The PDK used here is ASAP7 with modified .lib files: the timing, capacitance and power values were changed, while the .lef, .gds and wire RC files are unchanged. All results below are for the modified .lib, and differ from what the original PDK gives.

**src/rtl/apb_requester_arbiter_pkg.sv**
```systemverilog
// Shared types and constants for the two-requester APB master.
package apb_requester_arbiter_pkg;

   localparam int NUM_REQ = 2;
   localparam int GRANT_W = (NUM_REQ > 1) ? $clog2(NUM_REQ) : 1;

   typedef enum logic [1:0] {
      IDLE   = 2'd0,
      SETUP  = 2'd1,
      ACCESS = 2'd2
   } state_e;

endpackage

```
**src/rtl/rr_arbiter.sv**
```systemverilog
// Round-robin grant over NUM_REQ requesters; search starts just after the last winner.
module rr_arbiter
   import apb_requester_arbiter_pkg::*;
(
   input  logic               clk,
   input  logic               rst_n,
   input  logic [NUM_REQ-1:0] req,
   input  logic               update_en,
   output logic               gnt_any,
   output logic [NUM_REQ-1:0] gnt_onehot,
   output logic [GRANT_W-1:0] gnt_idx
);

   logic [GRANT_W-1:0] last_grant_q;
   logic [GRANT_W-1:0] last_grant_d;

   always_comb begin
      logic [GRANT_W-1:0] cand;
      gnt_any    = 1'b0;
      gnt_onehot = '0;
      gnt_idx    = '0;
      cand       = '0;
      for (int i = 1; i <= NUM_REQ; i++) begin
         cand = GRANT_W'((int'(last_grant_q) + i) % NUM_REQ);
         if (!gnt_any && req[cand]) begin
            gnt_any          = 1'b1;
            gnt_idx          = cand;
            gnt_onehot[cand] = 1'b1;
         end
      end
   end

   always_comb begin
      last_grant_d = last_grant_q;
      if (update_en && gnt_any) begin
         last_grant_d = gnt_idx;
      end
   end

   // Resetting to the highest index makes requester 0 win the first tie.
   always_ff @(posedge clk or negedge rst_n) begin
      if (!rst_n) begin
         last_grant_q <= GRANT_W'(NUM_REQ - 1);
      end else begin
         last_grant_q <= last_grant_d;
      end
   end

endmodule

```
**src/rtl/apb_requester_arbiter.sv**
```systemverilog
// Two-requester APB master: round-robin arbitration, SETUP/ACCESS transfer, registered response.
module apb_requester_arbiter
   import apb_requester_arbiter_pkg::*;
#(
   parameter int ADDR_WIDTH = 32,
   parameter int DATA_WIDTH = 32
) (
   input  logic                                PCLK,
   input  logic                                PRESETn,
   input  logic [NUM_REQ-1:0]                  req_valid,
   output logic [NUM_REQ-1:0]                  req_ready,
   input  logic [NUM_REQ-1:0][ADDR_WIDTH-1:0]  req_addr,
   input  logic [NUM_REQ-1:0]                  req_write,
   input  logic [NUM_REQ-1:0][DATA_WIDTH-1:0]  req_wdata,
   output logic [NUM_REQ-1:0]                  rsp_valid,
   output logic [DATA_WIDTH-1:0]               rsp_rdata,
   output logic                                rsp_err,
   output logic                                PSEL,
   output logic                                PENABLE,
   output logic                                PWRITE,
   output logic [ADDR_WIDTH-1:0]               PADDR,
   output logic [DATA_WIDTH-1:0]               PWDATA,
   input  logic [DATA_WIDTH-1:0]               PRDATA,
   input  logic                                PREADY,
   input  logic                                PSLVERR
);

   state_e                 state_q, state_d;
   logic                   psel_q, psel_d;
   logic                   penable_q, penable_d;
   logic                   pwrite_q, pwrite_d;
   logic [ADDR_WIDTH-1:0]  paddr_q, paddr_d;
   logic [DATA_WIDTH-1:0]  pwdata_q, pwdata_d;
   logic [GRANT_W-1:0]     grant_q, grant_d;
   logic [NUM_REQ-1:0]     rsp_valid_q, rsp_valid_d;
   logic [DATA_WIDTH-1:0]  rsp_rdata_q, rsp_rdata_d;
   logic                   rsp_err_q, rsp_err_d;

   logic                   gnt_any;
   logic [NUM_REQ-1:0]     gnt_onehot;
   logic [GRANT_W-1:0]     gnt_idx;
   logic                   in_idle;

   assign in_idle = (state_q == IDLE);

   rr_arbiter u_rr_arbiter (
      .clk        (PCLK),
      .rst_n      (PRESETn),
      .req        (req_valid),
      .update_en  (in_idle),
      .gnt_any    (gnt_any),
      .gnt_onehot (gnt_onehot),
      .gnt_idx    (gnt_idx)
   );

   // The only combinational output: accept strobe for the winner while idle.
   assign req_ready = (in_idle && gnt_any) ? gnt_onehot : '0;

   always_comb begin
      state_d     = state_q;
      psel_d      = psel_q;
      penable_d   = penable_q;
      pwrite_d    = pwrite_q;
      paddr_d     = paddr_q;
      pwdata_d    = pwdata_q;
      grant_d     = grant_q;
      rsp_valid_d = '0;
      rsp_rdata_d = rsp_rdata_q;
      rsp_err_d   = rsp_err_q;
      case (state_q)
         IDLE: begin
            if (gnt_any) begin
               state_d   = SETUP;
               psel_d    = 1'b1;
               penable_d = 1'b0;
               pwrite_d  = req_write[gnt_idx];
               paddr_d   = req_addr[gnt_idx];
               pwdata_d  = req_wdata[gnt_idx];
               grant_d   = gnt_idx;
            end
         end
         SETUP: begin
            state_d   = ACCESS;
            penable_d = 1'b1;
         end
         ACCESS: begin
            // PSLVERR and PRDATA are only meaningful in the PREADY cycle.
            if (PREADY) begin
               state_d              = IDLE;
               psel_d               = 1'b0;
               penable_d            = 1'b0;
               rsp_valid_d[grant_q] = 1'b1;
               rsp_rdata_d          = pwrite_q ? '0 : PRDATA;
               rsp_err_d            = PSLVERR;
            end
         end
         default: begin
            state_d   = IDLE;
            psel_d    = 1'b0;
            penable_d = 1'b0;
         end
      endcase
   end

   always_ff @(posedge PCLK or negedge PRESETn) begin
      if (!PRESETn) begin
         state_q     <= IDLE;
         psel_q      <= 1'b0;
         penable_q   <= 1'b0;
         pwrite_q    <= 1'b0;
         paddr_q     <= '0;
         pwdata_q    <= '0;
         grant_q     <= '0;
         rsp_valid_q <= '0;
         rsp_rdata_q <= '0;
         rsp_err_q   <= 1'b0;
      end else begin
         state_q     <= state_d;
         psel_q      <= psel_d;
         penable_q   <= penable_d;
         pwrite_q    <= pwrite_d;
         paddr_q     <= paddr_d;
         pwdata_q    <= pwdata_d;
         grant_q     <= grant_d;
         rsp_valid_q <= rsp_valid_d;
         rsp_rdata_q <= rsp_rdata_d;
         rsp_err_q   <= rsp_err_d;
      end
   end

   assign PSEL      = psel_q;
   assign PENABLE   = penable_q;
   assign PWRITE    = pwrite_q;
   assign PADDR     = paddr_q;
   assign PWDATA    = pwdata_q;
   assign rsp_valid = rsp_valid_q;
   assign rsp_rdata = rsp_rdata_q;
   assign rsp_err   = rsp_err_q;

endmodule

```
**config.mk**
```make
export PLATFORM = asap7
export DESIGN_NAME = apb_requester_arbiter
export DESIGN_NICKNAME = d
export VERILOG_FILES = /design/src/rtl/apb_requester_arbiter_pkg.sv /design/src/rtl/rr_arbiter.sv /design/src/rtl/apb_requester_arbiter.sv
export SDC_FILE = /design/constraint.sdc
export NUM_CORES = 1
export LEC_CHECK = 0
export CELL_PAD_IN_SITES_DETAIL_PLACEMENT = 0
export CELL_PAD_IN_SITES_GLOBAL_PLACEMENT = 1
export CORE_UTILIZATION = 40
export CORNER = TC
export CTS_CLUSTER_DIAMETER = 40
export DETAILED_ROUTE_END_ITERATION = 12
export DONT_BUFFER_PORTS = 1
export PLACE_DENSITY_LB_ADDON = 0.25
export REMOVE_ABC_BUFFERS = 1
export SLEW_MARGIN = 25
export SYNTH_ARGS = -nofsm -noshare
export SYNTH_HDL_FRONTEND = slang
export SYNTH_SLANG_ARGS = --single-unit
export TC_NLDM_LIB_FILES = /design/modified/asap7sc7p5t_AO_RVT_TT_nldm_211120.lib /design/modified/asap7sc7p5t_INVBUF_RVT_TT_nldm_220122.lib /design/modified/asap7sc7p5t_OA_RVT_TT_nldm_211120.lib /design/modified/asap7sc7p5t_SIMPLE_RVT_TT_nldm_211120.lib /design/modified/asap7sc7p5t_SEQ_RVT_TT_nldm_220123.lib
```
**constraint.sdc**
```tcl
# times in ps, capacitances in fF
create_clock -name PCLK -period 659 [get_ports PCLK]
set_input_delay 131.8 -clock PCLK [delete_from_list [all_inputs] [get_ports PCLK]]
set_output_delay 131.8 -clock PCLK [all_outputs]
set_load 3 [all_outputs]
```
**asap7_excerpts/config.mk**
```make
# Some lines of asap7/config.mk
# A value set with ?= is a default, which the design's own settings replace.
export DONT_USE_CELLS          = *x1p*_ASAP7* *xp*_ASAP7*
export DONT_USE_CELLS          += SDF* ICG*
export PLACE_DENSITY ?= 0.60
export MIN_ROUTING_LAYER       ?= M2
export MIN_CLK_ROUTING_LAYER   ?= M4
export MAX_ROUTING_LAYER       ?= M7
```
**asap7_excerpts/tech.lef**
```lef
# Some lines of asap7/lef/asap7_tech_1x_201209.lef
LAYER M2
  TYPE ROUTING ;
  DIRECTION HORIZONTAL ;
  WIDTH 0.018 ;
  PITCH 0.045 0.036 ;
END M2
LAYER M3
  TYPE ROUTING ;
  DIRECTION VERTICAL ;
  PITCH 0.036 ;
  WIDTH 0.018 ;
END M3
LAYER M4
  TYPE ROUTING ;
  DIRECTION HORIZONTAL ;
  PITCH 0.048 ;
  WIDTH 0.024 ;
END M4
LAYER M5
  TYPE ROUTING ;
  DIRECTION VERTICAL ;
  PITCH 0.048 ;
  WIDTH 0.024 ;
END M5
LAYER M6
  TYPE ROUTING ;
  DIRECTION HORIZONTAL ;
  PITCH 0.064 ;
  WIDTH 0.032 ;
END M6
LAYER M7
  TYPE ROUTING ;
  DIRECTION VERTICAL ;
  PITCH 0.064 ;
  WIDTH 0.032 ;
  TYPE ROUTING ;
  DIRECTION VERTICAL ;
END M7
# Some lines of asap7/lef/asap7sc7p5t_28_R_1x_220121a.lef
SITE asap7sc7p5t
  CLASS CORE ;
  SIZE 0.054 BY 0.270 ;
END asap7sc7p5t
```
**asap7_excerpts/setRC.tcl**
```tcl
# Some lines of asap7/setRC.tcl
# Resistance in kohm and capacitance in fF, per um of wire. Final timing uses extracted values instead.
set_layer_rc -layer M2 -resistance 4.62311E-02 -capacitance 1.84542E-01
set_layer_rc -layer M3 -resistance 3.63251E-02 -capacitance 1.53955E-01
set_layer_rc -layer M4 -resistance 2.03083E-02 -capacitance 1.89434E-01
set_layer_rc -layer M5 -resistance 1.93005E-02 -capacitance 1.71593E-01
set_layer_rc -layer M6 -resistance 1.18619E-02 -capacitance 1.76146E-01
set_layer_rc -layer M7 -resistance 1.25311E-02 -capacitance 1.47030E-01
set_wire_rc -signal -resistance 3.23151E-02 -capacitance 1.73323E-01
set_wire_rc -clock -resistance 5.13971E-02 -capacitance 1.44549E-01
```
**asap7_excerpts/modified/cells.lib**
```liberty
/* Modified .lib (not the original ASAP7 values) */
/* An excerpt, not the whole library; the values are the modified ones that the flow read. It holds,
   for a selection of cell families, the type with the most instances after synthesis (run 1). Some
   cells of the worst setup path after layout (run 1) are included. Delay tables are given for some
   arcs of that path, cut to the rows and columns near its slews and loads. Where several tables fit
   an arc's edges, the slowest sets its delay; tables that set no delay on this path are left out.
   Further tables are examples, with their first few index points only. Units and nominal
   conditions, the same in each file, are given once. Everything else is left out. */
/* /design/modified/asap7sc7p5t_AO_RVT_TT_nldm_211120.lib (modified) */
library (asap7sc7p5t_AO_RVT_TT_nldm_211120) {
  delay_model : table_lookup;
  capacitive_load_unit (1,ff);
  leakage_power_unit : "1pW";
  time_unit : "1ps";
  voltage_unit : "1V";
  nom_voltage : 0.7;
  lu_table_template (delay_template_7x7_x1) {
    variable_1 : input_net_transition;
    variable_2 : total_output_net_capacitance;
  }
  power_lut_template (power_template_7x7_x1) {
    variable_1 : input_transition_time;
    variable_2 : total_output_net_capacitance;
  }
  cell (AO21x1_ASAP7_75t_R) {
    area : 0.08748;
    leakage_power () {
      value : 115.266;
    }
    pin (Y) {
      direction : output;
      function : "(A1 * A2) + (B)";
      timing () {
        related_pin : "A1";
        timing_sense : positive_unate;
        timing_type : combinational;
        cell_rise (delay_template_7x7_x1) {
          index_1 ("5, 10");
          index_2 ("0.72, 1.44");
          values ( \
            "15.6505, 18.7223", \
            "16.6904, 19.7607" \
          );
        }
      }
      internal_power () {
        related_pin : "B";
        when : "(!A1 * !A2)";
        rise_power (power_template_7x7_x1) {
          index_1 ("5, 10");
          index_2 ("0.72, 1.44, 2.88");
          values ( \
            "0.141501, 0.147176, 0.151823", \
            "0.135677, 0.141032, 0.145849" \
          );
        }
      }
    }
    pin (A1) {
      direction : input;
      capacitance : 0.745074;
    }
    pin (A2) {
      direction : input;
      capacitance : 0.763827;
    }
    pin (B) {
      direction : input;
      capacitance : 0.764788;
    }
  }
}
/* /design/modified/asap7sc7p5t_INVBUF_RVT_TT_nldm_220122.lib (modified) */
library (asap7sc7p5t_INVBUF_RVT_TT_nldm_211120) {
  lu_table_template (delay_template_7x7_x1) {
    variable_1 : input_net_transition;
    variable_2 : total_output_net_capacitance;
  }
  cell (BUFx16f_ASAP7_75t_R) {
    area : 0.32076;
    pin (Y) {
      direction : output;
      function : "A";
      timing () {
        related_pin : "A";
        timing_sense : positive_unate;
        timing_type : combinational;
        cell_fall (delay_template_7x7_x1) {
          index_1 ("40, 80, 160");
          index_2 ("23.04, 46.08, 92.16");
          values ( \
            "36.6228, 42.595, 53.3983", \
            "46.5436, 52.7185, 63.6847", \
            "60.2715, 66.9466, 78.1045" \
          );
        }
      }
    }
    pin (A) {
      direction : input;
      capacitance : 2.20136;
    }
  }
  cell (BUFx2_ASAP7_75t_R) {
    area : 0.0729;
    leakage_power () {
      value : 139.155;
    }
    pin (Y) {
      direction : output;
      function : "A";
    }
    pin (A) {
      direction : input;
      capacitance : 0.502222;
    }
  }
  cell (BUFx6f_ASAP7_75t_R) {
    area : 0.1458;
    pin (Y) {
      direction : output;
      function : "A";
      timing () {
        related_pin : "A";
        timing_sense : positive_unate;
        timing_type : combinational;
        cell_rise (delay_template_7x7_x1) {
          index_1 ("10, 20");
          index_2 ("23.04, 46.08, 92.16");
          values ( \
            "31.352, 47.0351, 78.2111", \
            "34.6557, 50.2533, 81.3693" \
          );
        }
      }
    }
    pin (A) {
      direction : input;
      capacitance : 1.1307;
    }
  }
  cell (INVx1_ASAP7_75t_R) {
    area : 0.04374;
    leakage_power () {
      value : 48.6009;
    }
    pin (Y) {
      direction : output;
      function : "!A";
    }
    pin (A) {
      direction : input;
      capacitance : 0.595131;
    }
  }
  cell (INVx4_ASAP7_75t_R) {
    area : 0.08748;
    pin (Y) {
      direction : output;
      function : "!A";
      timing () {
        related_pin : "A";
        timing_sense : negative_unate;
        timing_type : combinational;
        cell_fall (delay_template_7x7_x1) {
          index_1 ("40, 80, 160");
          index_2 ("23.04, 46.08");
          values ( \
            "47.9364, 73.3847", \
            "64.2541, 93.2865", \
            "86.1951, 126.205" \
          );
        }
      }
    }
    pin (A) {
      direction : input;
      capacitance : 2.24299;
    }
  }
}
/* /design/modified/asap7sc7p5t_OA_RVT_TT_nldm_211120.lib (modified) */
library (asap7sc7p5t_OA_RVT_TT_nldm_211120) {
  lu_table_template (delay_template_7x7_x1) {
    variable_1 : input_net_transition;
    variable_2 : total_output_net_capacitance;
  }
  power_lut_template (power_template_7x7_x1) {
    variable_1 : input_transition_time;
    variable_2 : total_output_net_capacitance;
  }
  cell (OA22x2_ASAP7_75t_R) {
    area : 0.1458;
    leakage_power () {
      value : 219.458;
    }
    pin (Y) {
      direction : output;
      function : "(A1 * B1) + (A1 * B2) + (A2 * B1) + (A2 * B2)";
      timing () {
        related_pin : "A2";
        timing_sense : positive_unate;
        timing_type : combinational;
        when : "(!A1 * B1 * !B2)";
        cell_fall (delay_template_7x7_x1) {
          index_1 ("40, 80");
          index_2 ("1.44, 2.88");
          values ( \
            "31.0521, 34.2811", \
            "39.0306, 42.4536" \
          );
        }
      }
      internal_power () {
        related_pin : "B2";
        when : "(!A1 * A2 * !B1)";
        rise_power (power_template_7x7_x1) {
          index_1 ("5, 10");
          index_2 ("1.44, 2.88");
          values ( \
            "0.220722, 0.231463", \
            "0.216295, 0.226631" \
          );
        }
      }
    }
    pin (A1) {
      direction : input;
      capacitance : 0.601959;
    }
    pin (A2) {
      direction : input;
      capacitance : 0.644449;
    }
    pin (B1) {
      direction : input;
      capacitance : 0.550167;
    }
    pin (B2) {
      direction : input;
      capacitance : 0.610125;
    }
  }
  cell (OAI21x1_ASAP7_75t_R) {
    area : 0.11664;
    pin (Y) {
      direction : output;
      function : "(!A1 * !A2) + (!B)";
      timing () {
        related_pin : "B";
        timing_sense : negative_unate;
        timing_type : combinational;
        when : "(!A1 * A2)";
        cell_rise (delay_template_7x7_x1) {
          index_1 ("10, 20");
          index_2 ("0.72, 1.44, 2.88");
          values ( \
            "6.69023, 8.11833, 10.6843", \
            "8.85315, 10.8033, 13.9817" \
          );
        }
      }
    }
    pin (A1) {
      direction : input;
      capacitance : 1.22364;
    }
    pin (A2) {
      direction : input;
      capacitance : 1.04775;
    }
    pin (B) {
      direction : input;
      capacitance : 1.37576;
    }
  }
}
/* /design/modified/asap7sc7p5t_SIMPLE_RVT_TT_nldm_211120.lib (modified) */
library (asap7sc7p5t_SIMPLE_RVT_TT_nldm_211120) {
  lu_table_template (delay_template_7x7_x1) {
    variable_1 : input_net_transition;
    variable_2 : total_output_net_capacitance;
  }
  cell (AND2x2_ASAP7_75t_R) {
    area : 0.08748;
    leakage_power () {
      value : 148.288;
    }
    pin (Y) {
      direction : output;
      function : "(A * B)";
      timing () {
        related_pin : "A";
        timing_sense : positive_unate;
        timing_type : combinational;
        cell_fall (delay_template_7x7_x1) {
          index_1 ("20, 40, 80");
          index_2 ("1.44, 2.88");
          values ( \
            "27.7074, 31.0993", \
            "34.9456, 38.4353", \
            "45.7905, 49.5376" \
          );
        }
      }
    }
    pin (A) {
      direction : input;
      capacitance : 0.517159;
    }
    pin (B) {
      direction : input;
      capacitance : 0.563165;
    }
  }
  cell (OR3x1_ASAP7_75t_R) {
    area : 0.08748;
    leakage_power () {
      value : 133.362;
    }
    pin (Y) {
      direction : output;
      function : "(A) + (B) + (C)";
      timing () {
        related_pin : "A";
        timing_sense : positive_unate;
        timing_type : combinational;
        cell_rise (delay_template_7x7_x1) {
          index_1 ("5, 10");
          index_2 ("0.72, 1.44, 2.88");
          values ( \
            "19.0257, 23.4019, 31.7184", \
            "21.422, 25.7899, 34.1195" \
          );
        }
      }
    }
    pin (A) {
      direction : input;
      capacitance : 0.632915;
    }
    pin (B) {
      direction : input;
      capacitance : 0.591776;
    }
    pin (C) {
      direction : input;
      capacitance : 0.592082;
    }
  }
  cell (TIEHIx1_ASAP7_75t_R) {
    area : 0.04374;
    leakage_power () {
      value : 0.640088;
    }
    pin (H) {
      direction : output;
      function : "1";
    }
  }
}
/* /design/modified/asap7sc7p5t_SEQ_RVT_TT_nldm_220123.lib (modified) */
library (asap7sc7p5t_SEQ_RVT_TT_nldm_220123) {
  lu_table_template (delay_template_7x7) {
    variable_1 : input_net_transition;
    variable_2 : total_output_net_capacitance;
  }
  power_lut_template (passive_power_template_7x1) {
    variable_1 : input_transition_time;
  }
  cell (DFFASRHQNx1_ASAP7_75t_R) {
    area : 0.37908;
    leakage_power () {
      value : 291.441;
    }
    pin (QN) {
      direction : output;
      function : "IQN";
      timing () {
        related_pin : "CLK";
        timing_sense : non_unate;
        timing_type : rising_edge;
        cell_fall (delay_template_7x7) {
          index_1 ("20, 40");
          index_2 ("2.88, 5.76, 11.52");
          values ( \
            "70.8601, 84.0229, 105.212", \
            "76.4144, 89.5812, 110.785" \
          );
        }
      }
    }
    pin (CLK) {
      direction : input;
      capacitance : 0.55085;
      internal_power () {
        when : "(!D * !RESETN * !SETN * !QN)";
        rise_power (passive_power_template_7x1) {
          index_1 ("5, 10, 20");
          values ( \
            "0.218951, 0.216569, 0.212567" \
          );
        }
      }
    }
    pin (D) {
      direction : input;
      capacitance : 0.668398;
    }
    pin (RESETN) {
      direction : input;
      capacitance : 0.88035;
    }
    pin (SETN) {
      direction : input;
      capacitance : 1.28455;
    }
    ff (IQN,IQNN) {
      clear : "!SETN";
      clocked_on : "CLK";
      next_state : "!D";
      preset : "!RESETN";
    }
  }
}
```
The following results are with the modified .lib, not the original.
# After elaboration in Yosys (flattened, before gate mapping)
# Index checks and enable logic that the tools add are counted.
# totals
out_inout_bits,104
word_cells,71
ff_bits,106
inputBits,168
# classes
reduce_logical,11
n_addsub,2
eq_ne,4
n_mux,34
n_bitwise,2
magnitude_cmp,7
# op_table
op,n
$mux 32,5
$mux 1,16
$mux 2,7
$lt 1x2->1 const B,4
$pmux 1 s3,2
$pmux 2 s3,1
$reduce_and 2->1,3
$logic_and 1x1->1,5
$ne 2x2->1 const B,2
$demux 1 s1,3
$ge 1x1->1 const B,3
$reduce_and 3->1,1
$add 1x1->1 const B,2
$eq 2x1->1 const B,1
$eq 2x2->1 const B,1
$logic_not 2->1,1
$or 2x2->2,1
$logic_not 1->1,1
$not 1->1,1

# Longest topological paths before layout
# Gate-level depths: netlist (run 1).
# depth
ltp_word,9
mapped_depth,6
ltp_nobuf,4

# Hierarchy
# A second synthesis (run 1) with hierarchy kept.
# unflattened
hier_cells,635
area_unflattened_um2,82.800
# by_module_without_submodules
mod,cells_each,area_per_inst_um2,n_inst,seq_area_each_um2
apb_requester_arbiter,625,81.663,1,39.424
rr_arbiter,10,1.137,1,0.379

# Least setup slack after synthesis (run 1)
# OpenSTA, ideal clock, no wires.
# synth_path
path_kind,input-to-output
start,in req_valid[1]
end,out req_ready[1]
slack_ps,296.4
path_buffers,1
t_required_ps,527.2
cell_stages,4
t_arrival_ps,230.8
path_cell_list,INVx1 -> AOI21x1 -> BUFx3 -> AND2x2
# synth_via
elab_chain_len,8
elab_cells_between_ends,13
classes_between,mux (9); bitwise (1); reduce/logical (3)
# synth_lines
item,line,source
start: declaration,apb_requester_arbiter.sv:10,"input logic [NUM_REQ-1:0] req_valid,"
$mux 1 (implied by the code) (2 in series),rr_arbiter.sv:25,if (!gnt_any && req[cand]) begin
$mux 1,rr_arbiter.sv:25,
$logic_not 1->1,rr_arbiter.sv:25,
$logic_and 1x1->1,rr_arbiter.sv:25,
$mux 1,rr_arbiter.sv:25,
$logic_and 1x1->1,apb_requester_arbiter.sv:57,assign req_ready = (in_idle && gnt_any) ? gnt_onehot : '0;
$mux 2 *,apb_requester_arbiter.sv:57,
end: declaration,apb_requester_arbiter.sv:11,"output logic [NUM_REQ-1:0] req_ready,"
# Every way passes the cells marked *; elsewhere a longest branch is shown, timed or not. The select of a mux whose other input is x is not followed.

# The excerpt's cells in the synthesized netlist (run 1)
# synth_cells_by_type
lib_cell,n,total_area_um2
INVx1,106,4.636
DFFASRHQNx1,105,39.803
AO21x1,104,9.098
AND2x2,70,6.124
OA22x2,65,9.477
BUFx2,20,1.458
BUFx6f,2,0.292
OAI21x1,1,0.117
OR3x1,1,0.087
TIEHIx1,1,0.044
other types (7),53,4.768
all cells,528,75.903

# Slew, load and delay along the final worst setup path (run 1)
# With extracted wires. A load is pins plus wire; the timer also models wire resistance, so a delay can differ from the table's value at that load.
# layout_path_start
path_kind,reg-to-reg
launch_clk_at_ps,66.5
# layout_path_arcs
lib_cell,arc,edges,input_wire_delay_ps,in_slew_ps,fanout,load_cap_fF,cell_delay_ps
DFFASRHQNx1,CLK->QN,rise->fall,0.0,31.3,5,4.77,82.4
AND2x2,A->Y,fall->fall,0.3,52.1,3,2.48,40.7
OAI21x1,B->Y,fall->rise,0.2,16.0,1,1.25,9.2
BUFx6f,A->Y,rise->rise,0.1,15.7,68,65.71,48.5
INVx4,A->Y,rise->fall,8.6,119.0,33,30.00,82.3
BUFx16f,A->Y,fall->fall,7.8,114.9,35,28.32,50.6
OA22x2,A2->Y,fall->fall,10.6,42.2,1,0.92,30.3
# layout_capture
t_arrival_ps,438.2
t_required_ps,721.2
slack_ps,282.9

The following results are with the modified .lib, not the original.
==> key figures, run 1 <==
Clock network
  • Cts hold-fix bufs: 0
  • Clock latency on the worst-skew pair: about 66 ps
  • Clock root buffer: BUFx4
  • Clock Path Buffers: 2
  • H-tree level count: 3
  • Post-CTS sizing: 0
  • Postcts setup bufs: 0
  • CTS Sinks: 105
  • Num CTS Buffers: 9
  • Reg clk slew, reported paths: 33 ps
  • CTS tree: built

Timing
  • Setup WS post-layout: 283 ps
  • Clock skew: 4.58 ps
  • Fin Hold WS: 34.6 ps
  • Peak Freq: 2.66 GHz
  • Ratio of final minimum period to clock period: 0.571
  • Setup violators final: 0
  • Worst slew pin tran: 140 ps
  • RSZ-0062 raised after global routing: false
  • Fin Setup TNS: 0 ps
  • Slew Viols, Final: 0
  • Hold Violations, Final: 0
  • Post-layout min period: 376 ps
  • Slew margin rel.: 0.564

Setup path
  • Cell Chain, Critical Path: AND2x2 > OAI21x1 > BUFx6f > INVx4 > BUFx16f > OA22x2
  • Crit start category: register
  • Arr. time, crit path: 438 ps
  • Crit-path max FO: 68
  • Worst Path Class, Setup: reg2reg
  • CP max stage delay: between 80 and 90 ps
  • CP Data Required Time: approximately 720 ps
  • Crit path buffers/inverters: 3
  • CP endpoint kind: register
  • Critical-path top delay cell: DFFASRHQNx1
  • Top Family by Delay on Critical Path: buffers and inverters

Final layout
  • Share of layout cells above drive strength 1: 0.266
  • Area of the multi-input gates: between 20 and 30 sq um
  • FILL cells: about 970
  • Layout area overhead: 10.9%
  • Seq. cell area: 39.8 sq um
  • Diode count: 0
  • Nets: 784

Route
  • Final ANT Viol Nets: 0
  • Initial DRC count: 108
  • M3 wire length: 694 um
  • Residual DRC: 0
  • Final wirelength: 1.79 mm
  • DR WL M4: 358 um
  • WL/cell: 2.49 um
  • M2 Routed Length: 572 um
  • Drt first pass iters: 4
  • Via density per instance: approximately 7.0
  • Vias: just over 5k

Yosys
  • Largest cells by area after synthesis: DFFASRHQNx1 52%, OA22x2 12%, AO21x1 12%, AND2x2 8.1%, INVx1 6.1%
  • Fraction of registers with async set/reset: 1.00
  • Synthesis warning total: 1
  • Cell accounting for the most synthesized area: DFFASRHQNx1
  • Mean cell area of the mapped netlist: 0.144 sq um
  • Synth Register Bits: between 100 and 150
  • Share of the synthesized area in the top cell type: 0.524
  • Post-Syn Area: 75.9 sq um
  • Synth Flop Type: DFFASRHQNx1
  • Sequential-to-total area share from yosys stat: 0.524
  • Cell with the most instances after synthesis: INVx1
  • Synth top cells by count: 106 x INVx1, 105 x DFFASRHQNx1, 104 x AO21x1, 70 x AND2x2, 65 x OA22x2
  • Synth Instances: 528
  • Netlist cell types: 17

Hold path
  • Worst min-delay path class: in2async

Global routing
  • GR Util M2: 0.177
  • M3 usage: 0.132
  • Total Routing Usage GR: 0.0838
  • Grt peak-use layer: M2
  • M4 usage in global routing: 0.0693
  • First-pass GRT wire length: 2.60 mm
  • Grt ovf: 0
  • Number of global-route vias before repair: 4644
  • Largest net degree at the start of global routing: 106

Flow run
  • Max-cap violations: 0

Place
  • Gpl congestion: 0.576
  • Buffers on Ports: 0
  • Post-DP HPWL: 1.28 mm
  • Setup slack at placement: 259 ps

Die
  • Chip Width: 15.8 um
  • Starting density of the core: 0.410
  • Core ar.: 185 sq um
  • IO Count: 272
  • Row cnt: 50
  • Die Footprint: 249 sq um
  • DIE HEIGHT: 15.8 um

Pwr
  • PD cells: about 11000 nW/um^2
  • Leakage: about 0.052 uW
  • Maximum vdd drop: 2.56 mV

Run status
  • Run status: finished clean
routing by layer:
metal | vias to the layer above | part of all wire
M6 | 0 | 0
M1 | 1784 | -
M4 | 132 | 0.20
M2 | 2694 | 0.32
M5 | 0 | 0.093
M7 | - | 0
M3 | 434 | 0.39
path summary, 6_finish.rpt:
check,start,endpoint,slack (ps),cells after the start
max in group asynchronous,PRESETn,u_rr_arbiter.last_grant_q,568,0
worst max-delay path,PENABLE,PADDR[20],283,6
worst max register to register,PENABLE,PADDR[20],283,6
worst min-delay path,PRESETn,PWDATA[29],35,0
worst min register to register,grant_q,rsp_valid[0],68,1
min in group PCLK,grant_q,rsp_valid[0],68,1
state kept, by name, indices dropped and copies added (netlist names):
name and cells:
PADDR 32, PENABLE 1, PSEL 1, PWDATA 32, PWRITE 1, grant_q 1, rsp_err 1, rsp_rdata 32
rsp_valid 2, state_q 1, u_rr_arbiter.last_grant_q 1
cells by family (layout without fill, tap and decap cells):
logic type | count (synthesis) | in the layout | share of synthesized area
compound gates | 172 | 172 | 0.249
buf+inv | 145 | 133 | 0.103
flops | 105 | 105 | 0.524
simple gates | 105 | 105 | 0.123
other cells | 1 | 105 | 0.000576
where the power goes:
part | total, uW | switching [uW] | internal, uW
combinational | 525 | 299 | 226
sequential | 299 | 30.0 | 269
clock | 111 | 66.9 | 44.3
total | 936 | 396 | 540
cell type report:
cell class	instances	area share
clock inverters	2	0.00208
repair buffers	10	0.0263
multi-input cells	277	0.335
clock buffers	13	0.0171
flip-flops and latches	105	0.473
well taps	100	0.0346
inverters	108	0.0570
tie cells	105	0.0546
layout by cell type (no fill, tap or decap):
cell type	count
AOI21x1	1
INVx1	106
TIEHIx1	105
AO21x1	103
OR3x1	1
DFFASRHQNx1	105
AND3x1	33
INVx4	1
BUFx6f	3
AO21x2	1
OA211x2	1
AND2x2	70
OAI21x1	1
OA22x2	65
AND3x4	1
BUFx12f	1
INVx5	1
BUFx4	9
BUFx16f	5
BUFx3	5
INVx3	2
per-stage QoR:
stage | cell area (sq um) | std cells | total power [uW] | util
after floorplan | 77.4 | 595 | 754 | -
after global placement | 80.7 | 698 | 812 | 0.436
after detailed placement | 80.7 | 698 | 816 | 0.436
after CTS | 82.3 | 713 | 925 | 0.444
after global routing | 84.2 | 720 | 970 | 0.455
final | 84.2 | 720 | 936 | 0.455
Power figures use the tool's default switching activity.
==> run 2, diff against run 1 <==
Settings changed: ABC_AREA from default to 1.
Clock period 659 ps to 365 ps, I/O delays scaled along.
The following results are with the modified .lib, not the original.
==> key figures, run 2 <==
Run status
  • Run status: finished clean (unchanged)

Final layout
  • FILL cells: 1165 (was 968)
  • Layout area overhead: 16.1% (was 10.9%)
  • Share of layout cells above drive strength 1: 0.221 (was 0.266)
  • Nets: 1041 (was 784)
  • Seq. cell area: 39.8 sq um (unchanged)
  • Fin util: 0.476 (was 0.455)
  • Commonest non-fill, non-tap cell in the layout: OAI21x1 (was INVx1)
  • Most frequent cells in the layout: 264 x OAI21x1, 170 x INVx1, 105 x DFFASRHQNx1, 105 x TIEHIx1, 83 x BUFx2 (was 106 x INVx1, 105 x DFFASRHQNx1, 105 x TIEHIx1)
  • Area of the multi-input gates: 40.8 sq um (was 28.2 sq um)
  • Diode count: 0 (unchanged)

Die
  • Core ar.: 225 sq um (was 185 sq um)
  • Row cnt: 55 (was 50)
  • Starting density of the core: 0.410 (about the same)
  • Die Footprint: 295 sq um (was 249 sq um)
  • Chip Width: 17.2 um (was 15.8 um)
  • IO Count: 272 (unchanged)
  • DIE HEIGHT: 17.2 um (was 15.8 um)

Pwr
  • Leakage: 0.0691 uW (was 0.0519 uW)
  • Maximum vdd drop: 4.81 mV (was 2.56 mV)
  • PD cells: 18200 nW/um^2 (was 11100 nW/um^2)

Clock network
  • CTS tree: built (unchanged)
  • Clock root buffer: BUFx4 (unchanged)
  • Num CTS Buffers: 9 (unchanged)
  • Clock Path Buffers: 2 (unchanged)
  • Clock latency on the worst-skew pair: 68 ps (was 66 ps)
  • CTS Sinks: 105 (unchanged)
  • H-tree level count: 3 (unchanged)
  • Reg clk slew, reported paths: 32 ps (was 33 ps)

Setup path
  • Critical-path top delay cell: DFFASRHQNx1 (unchanged)
  • CP endpoint kind: output pin (was register)
  • Arr. time, crit path: 274 ps (was 438 ps)
  • Cell depth of the worst flop-to-flop path: 5 (was 6)
  • WP depth: 3 (was 6)
  • CP max stage delay: 80 ps (was 82 ps)
  • Crit path buffers/inverters: 1 (was 3)
  • Cell Chain, Critical Path: NAND2x2 > BUFx12f > AOI211x1 (was AND2x2 > OAI21x1 > BUFx6f > INVx4 > BUFx16f > OA22x2)
  • Worst Path Class, Setup: reg2out (was reg2reg)
  • Crit-path max FO: 38 (was 68)
  • Crit start category: register (unchanged)
  • CP Data Required Time: 292 ps (was 721 ps)
  • Top Family by Delay on Critical Path: flip-flops (was buffers and inverters)

Timing
  • Setup WS post-layout: 18.1 ps (was 283 ps)
  • Clock skew: 5.11 ps (was 4.58 ps)
  • Peak Freq: 2.88 GHz
  • Fin Setup TNS: 0 ps (unchanged)
  • RSZ-0062 raised after global routing: false (unchanged)
  • Post-layout min period: around 350 ps
  • Hold Violations, Final: 0 (unchanged)
  • Setup violators final: 0 (unchanged)
  • Slew margin rel.: 0.341 (was 0.564)
  • Worst slew pin tran: 211 ps (was 140 ps)
  • Slew Viols, Final: 0 (unchanged)
  • Ratio of final minimum period to clock period: 0.950

Route
  • DR WL M4: 311 um (was 358 um)
  • M3 wire length: 889 um (was 694 um)
  • Residual DRC: 0 (unchanged)
  • Initial DRC count: 114 (was 108)
  • WL/cell: 2.13 um (was 2.49 um)
  • Via density per instance: 6.46 (was 7.01)
  • Vias: 6386 (was 5044)
  • M2 Routed Length: 729 um (was 572 um)
  • Final ANT Viol Nets: 0 (unchanged)
  • Drt first pass iters: 2 (was 4)
  • Final wirelength: 2.10 mm (was 1.79 mm)

Hold path
  • Hold path depth: 2
  • Worst min-delay path class: in2reg (was in2async)

Place
  • Setup slack at placement: 59.2 ps (was 259 ps)
  • Buffers on Ports: 0 (unchanged)
  • Gpl congestion: 0.543 (was 0.576)
  • Post-DP HPWL: 1.60 mm (was 1.28 mm)

Yosys
  • XOR/XNOR Fraction of Synth Area: 0 (unchanged)
  • Synth top cells by count: 264 x OAI21x1, 171 x INVx1, 105 x DFFASRHQNx1, 68 x AND2x2, 40 x BUFx2 (was 106 x INVx1, 105 x DFFASRHQNx1, 104 x AO21x1, 70 x AND2x2, 65 x OA22x2)
  • Sequential-to-total area share from yosys stat: 0.433 (was 0.524)
  • Synth Instances: 704 (was 528)
  • Mean cell area of the mapped netlist: 0.131 sq um (was 0.144 sq um)
  • Cell accounting for the most synthesized area: DFFASRHQNx1 (unchanged)
  • Synthesis warning total: 1 (unchanged)
  • Share of the synthesized area in the top cell type: 0.433 (was 0.524)
  • Synth Register Bits: 105 (unchanged)
  • Largest family of logic cells by synthesized area: compound AO/OA/AOI/OAI gates (unchanged)
  • Fraction of registers with async set/reset: 1.00 (unchanged)
  • Post-Syn Area: 92.0 sq um (was 75.9 sq um)
  • Netlist cell types: 17 (unchanged)
  • Cell with the most instances after synthesis: OAI21x1 (was INVx1)
  • Post-synthesis simple-gate area fraction: 0.101 (was 0.123)
  • Synth Flop Type: DFFASRHQNx1 (unchanged)
  • Compound-cell area share of the yosys netlist: 0.341 (was 0.249)
  • Largest cells by area after synthesis: DFFASRHQNx1 43%, OAI21x1 33%, INVx1 8.1%, AND2x2 6.5%, NAND2x1 3.2% (was DFFASRHQNx1 52%, OA22x2 12%, AO21x1 12%, AND2x2 8.1%, INVx1 6.1%)
  • Adder and majority gate portion of the synthesized area: 0 (unchanged)

Global routing
  • Grt ovf: 0 (unchanged)
  • First-pass GRT wire length: 3.26 mm (was 2.60 mm)
  • Number of global-route vias before repair: 6126 (was 4644)
  • Total Routing Usage GR: 0.0865 (was 0.0838)
  • Largest net degree at the start of global routing: 106 (unchanged)

Flow run
  • Max-cap violations: 0 (unchanged)
[run 2: cell count changes after synthesis, sizes merged]
cell and delta:
NOR2 +2, OA211 -1, NAND2 +35, OAI21 +263, OA22 -65, AND3 -33, BUF +13, OR3 -1
AOI211 +1, AO21 -101, AND2 -2, INV +65
[run 2: final timing paths]
check | startpoint | slack [ps] | endpoint
min in group asynchronous | PRESETn | 12 | rsp_rdata[11]
worst max-delay path | PENABLE | 18 | req_ready[0]
worst min-delay path | PRDATA[2] | 3 | rsp_rdata[2]
max in group asynchronous | PRESETn | 246 | u_rr_arbiter.last_grant_q
worst min register to register | rsp_err | 55 | rsp_err
worst max register to register | u_rr_arbiter.last_grant_q | 51 | PWDATA[5]
[run 2: layout make-up]
| type | instances | share of cell area |
|---|---|---|
| Multi-Input combinational cell | 375 | 0.381 |
| Clock inverter | 2 | 0.00177 |
| Tie cell | 105 | 0.0430 |
| Clock buffer | 14 | 0.0176 |
| Timing Repair Buffer | 104 | 0.0823 |
| Inverter | 173 | 0.0714 |
| Sequential cell | 105 | 0.373 |
| Tap cell | 110 | 0.0300 |
[run 2: where the power goes]
| part | internal, uW | leakage [uW] | switching (uW) | total [uW] |
|---|---|---|---|---|
| Combinational | 359 | 0.0484 | 836 | 1200 |
| Sequential | 456 | 0.0179 | 53.6 | 509 |
| Clock | 106 | 0.00278 | 129 | 235 |
| Total | 921 | 0.0691 | 1020 | 1940 |
[run 2: cells by family after synthesis]
kind of cell           after synthesis
AOI/OAI and AO/OA                  269
buffers and inverters              223
DFF                                105
other                                1
and+or+nand+nor                    106
[run 2: what timing repair did]
item                                   CTS  global route
pin swaps                                0             2
endpoints found under the hold margin  165            23
setup endpoints to repair                2             2
hold buffers                            61            23
setup buffers                            1             1
cloned                                   0             0
[run 2: metal layers]
metal | share of wire | global-route usage
M2 | 0.35 | 0.177
M3 | 0.42 | 0.148
M4 | 0.15 | 0.0595
M5 | 0.082 | 0.0473
M6 | 0 | 0
M7 | 0 | 0
[run 2: worst reg2reg max path, stage by stage (launching register included)]
cell and delay, ps:
DFFASRHQNx1 67, INVx1 26, AO21x2 47, BUFx6f 42, AND2x2 102, OAI21x1 12
[run 2: metrics by stage]
step / total power (uW) / hold slack, ps / cells / cell area, sq um
floorplan: 1680 / 46.9 / 758 / 92.7
CTS: 1950 / 0.118 / 964 / 105
finish: 1940 / 3.47 / 988 / 107
detailed placement: 1690 / 54.8 / 886 / 98.2
global placement: 1670 / 54.9 / 886 / 98.2
global route: 2030 / 0.218 / 988 / 107
==> run 3, diff against run 2 <==
Settings changed: BUFFER_PORTS_ARGS from default to -buffer_cell BUFx4_ASAP7_75t_R, CAP_MARGIN from default to 20, CORE_UTILIZATION 40 to 39, DONT_BUFFER_PORTS 1 to default.
The following results are with the modified .lib, not the original.
==> key figures, run 3 (same netlist as run 2, synthesis figures left out) <==
Pwr
  • Logic gate share of total power: 0.679 (was 0.616)
  • Overall power: 2180 uW (was 1940 uW)
  • PD cells: 17100 nW/um^2 (was 18200 nW/um^2)
  • Leakage: 0.0958 uW (was 0.0691 uW)
  • Flop pwr share: 0.232 (was 0.263)
  • Sw frac: 0.481 (was 0.525)
  • Maximum vdd drop: 6.36 mV (was 4.81 mV)
  • Clk network pwr share: 0.089 (was 0.121)
  • Pint: 1130 uW (was 921 uW)
  • P_sw: 1050 uW (was 1020 uW)

Die
  • DIE HEIGHT: 17.4 um (was 17.2 um)
  • IO Count: 272 (unchanged)
  • Chip Width: 17.4 um (was 17.2 um)
  • Row cnt: 56 (was 55)
  • Starting density of the core: 0.398 (was 0.410)
  • Core ar.: 231 sq um (was 225 sq um)
  • Die Footprint: 301 sq um (was 295 sq um)

Timing
  • Fin Hold WS: 14.6 ps (was 3.47 ps)
  • Ratio of final minimum period to clock period: 0.929 (was 0.950)
  • Post-layout min period: 339 ps (was 347 ps)
  • Setup WS post-layout: 26.0 ps (was 18.1 ps)
  • Setup violators final: 0 (unchanged)
  • Worst slew pin tran: 170 ps (was 211 ps)
  • Slew margin rel.: 0.467 (was 0.341)
  • Slew Viols, Final: 0 (unchanged)
  • Hold Violations, Final: 0 (unchanged)
  • Clock skew: 4.65 ps (was 5.11 ps)
  • RSZ-0062 raised after global routing: false (unchanged)
  • Peak Freq: 2.95 GHz (was 2.88 GHz)

Setup path
  • RR Endpoint: PWDATA[31] (was PWDATA[5])
  • CP Launch Point: state_q[0] (was PENABLE)
  • Cell depth of the worst flop-to-flop path: 5 (unchanged)
  • Arr. time, crit path: 266 ps (was 274 ps)
  • Reg-to-Reg Start: state_q[0] (was u_rr_arbiter.last_grant_q)
  • Worst Path Class, Setup: reg2out (unchanged)
  • CP endpoint kind: output pin (unchanged)
  • Crit-path max FO: 5 (was 38)
  • CP Data Required Time: 292 ps (about the same)
  • R2R setup slack: 92 ps (was 51 ps)
  • Crit start category: register (unchanged)

Place
  • Post-DP HPWL: 1.70 mm (was 1.60 mm)
  • Gpl congestion: 0.540 (was 0.543)
  • Buffers on Ports: 271 (was 0)
  • Setup slack at placement: 83.3 ps (was 59.2 ps)

Clock network
  • Post-CTS sizing: 0
  • Cts hold-fix bufs: 0 (was 61)
  • Num CTS Buffers: 9 (unchanged)
  • Clock latency on the worst-skew pair: 68 ps (about the same)
  • CTS Sinks: 105 (unchanged)
  • Clock root buffer: BUFx4 (unchanged)
  • Postcts setup bufs: 0 (was 1)
  • CTS tree: built (unchanged)
  • Clock Path Buffers: 2 (unchanged)
  • Reg clk slew, reported paths: 35 ps (was 32 ps)
  • H-tree level count: 3 (unchanged)

Route
  • Via density per instance: 5.94 (was 6.46)
  • Final ANT Viol Nets: 0 (unchanged)
  • Initial DRC count: 57 (was 114)
  • DR WL M4: 343 um (was 311 um)
  • WL/cell: 1.90 um (was 2.13 um)
  • Drt first pass iters: 4 (was 2)
  • Residual DRC: 0 (unchanged)
  • Final wirelength: 2.23 mm (was 2.10 mm)
  • M3 wire length: 954 um (was 889 um)
  • M2 Routed Length: 775 um (was 729 um)
  • Vias: 6979 (was 6386)

Final layout
  • Most frequent cells in the layout: 280 x BUFx4, 264 x OAI21x1, 170 x INVx1 (was 264 x OAI21x1, 170 x INVx1, 105 x DFFASRHQNx1, 105 x TIEHIx1, 83 x BUFx2)
  • Diode count: 0 (unchanged)
  • Seq. cell area: 39.8 sq um (unchanged)
  • Layout area overhead: 38.4% (was 16.1%)
  • Commonest non-fill, non-tap cell in the layout: BUFx4 (was OAI21x1)
  • Nets: 1226 (was 1041)
  • Share of layout cells above drive strength 1: 0.355 (was 0.221)
  • FILL cells: 1309 (was 1165)
  • Area of the multi-input gates: 40.7 sq um (was 40.8 sq um)

Hold path
  • Worst min-delay path class: in2async (was in2reg)

Global routing
  • Total Routing Usage GR: 0.0920 (was 0.0865)
  • Largest net degree at the start of global routing: 52 (was 106)
  • First-pass GRT wire length: 3.52 mm (was 3.26 mm)
  • Number of global-route vias before repair: 6634 (was 6126)
  • Grt ovf: 0 (unchanged)

Run status
  • Run status: finished clean (unchanged)

Flow run
  • Max-cap violations: 0 (unchanged)
==> run 3: cell count changes in the layout (fill, tap and decap cells not counted) <==
cell	previous run	this run
NOR2x1	1	2
BUFx4	9	280
INVx5	0	3
INVx3	2	3
BUFx2	83	0
BUFx3	8	7
NOR2x2	1	0
BUFx12f	3	0
INVx6	1	0
BUFx6f	14	12
BUFx8	1	0
==> run 3: final cells by class <==
type,instances,area share
clock buffer,10,0.00836
clock inverter,5,0.00355
inverter,173,0.0599
multi-input combinational,375,0.319
sequential,105,0.312
tap,112,0.0256
tie,105,0.0361
timing repair buffer,289,0.235
==> run 3: how the worst max path moves through the flow <==
stage	endpoint	slack, ps	cells past startpoint
finish	req_ready[1]	26	3
global route	req_ready[1]	11	3
CTS	req_ready[1]	19	3
detailed placement	req_ready[1]	83	5
global placement	req_ready[1]	83	5
floorplan	PSEL	-501	3
==> run 3: routing by layer <==
layer	vias to the layer above	global-route usage	part of all wire
M7	-	0	0
M4	149	0.0666	0.15
M6	0	0	0
M2	3638	0.200	0.35
M5	2	0.0385	0.069
M3	426	0.156	0.43
M1	2764	-	-
==> run 3: metrics by stage <==
step | util | setup TNS, ps | cells | area, sq um
after floorplan | - | -33701 | 758 | 92.7
after global placement | 0.545 | 0 | 1159 | 126
after detailed placement | 0.545 | 0 | 1159 | 126
after CTS | 0.551 | 0 | 1174 | 127
after global routing | 0.551 | 0 | 1174 | 127
final | 0.551 | 0 | 1174 | 127
==> run 3: critical path: stages (launching register included) <==
cell         delay [ps]
DFFASRHQNx1          87
NAND2x2              41
NOR2x1               30
BUFx4                36
==> run 3: power groups by stage <==
stage	Clock [uW]	Sequential [uW]	Combinational, uW
CTS	200	506	1500
floorplan	0	538	1150
global placement	0	515	1490
finish	194	505	1480
global route	208	512	1560
detailed placement	0	516	1490
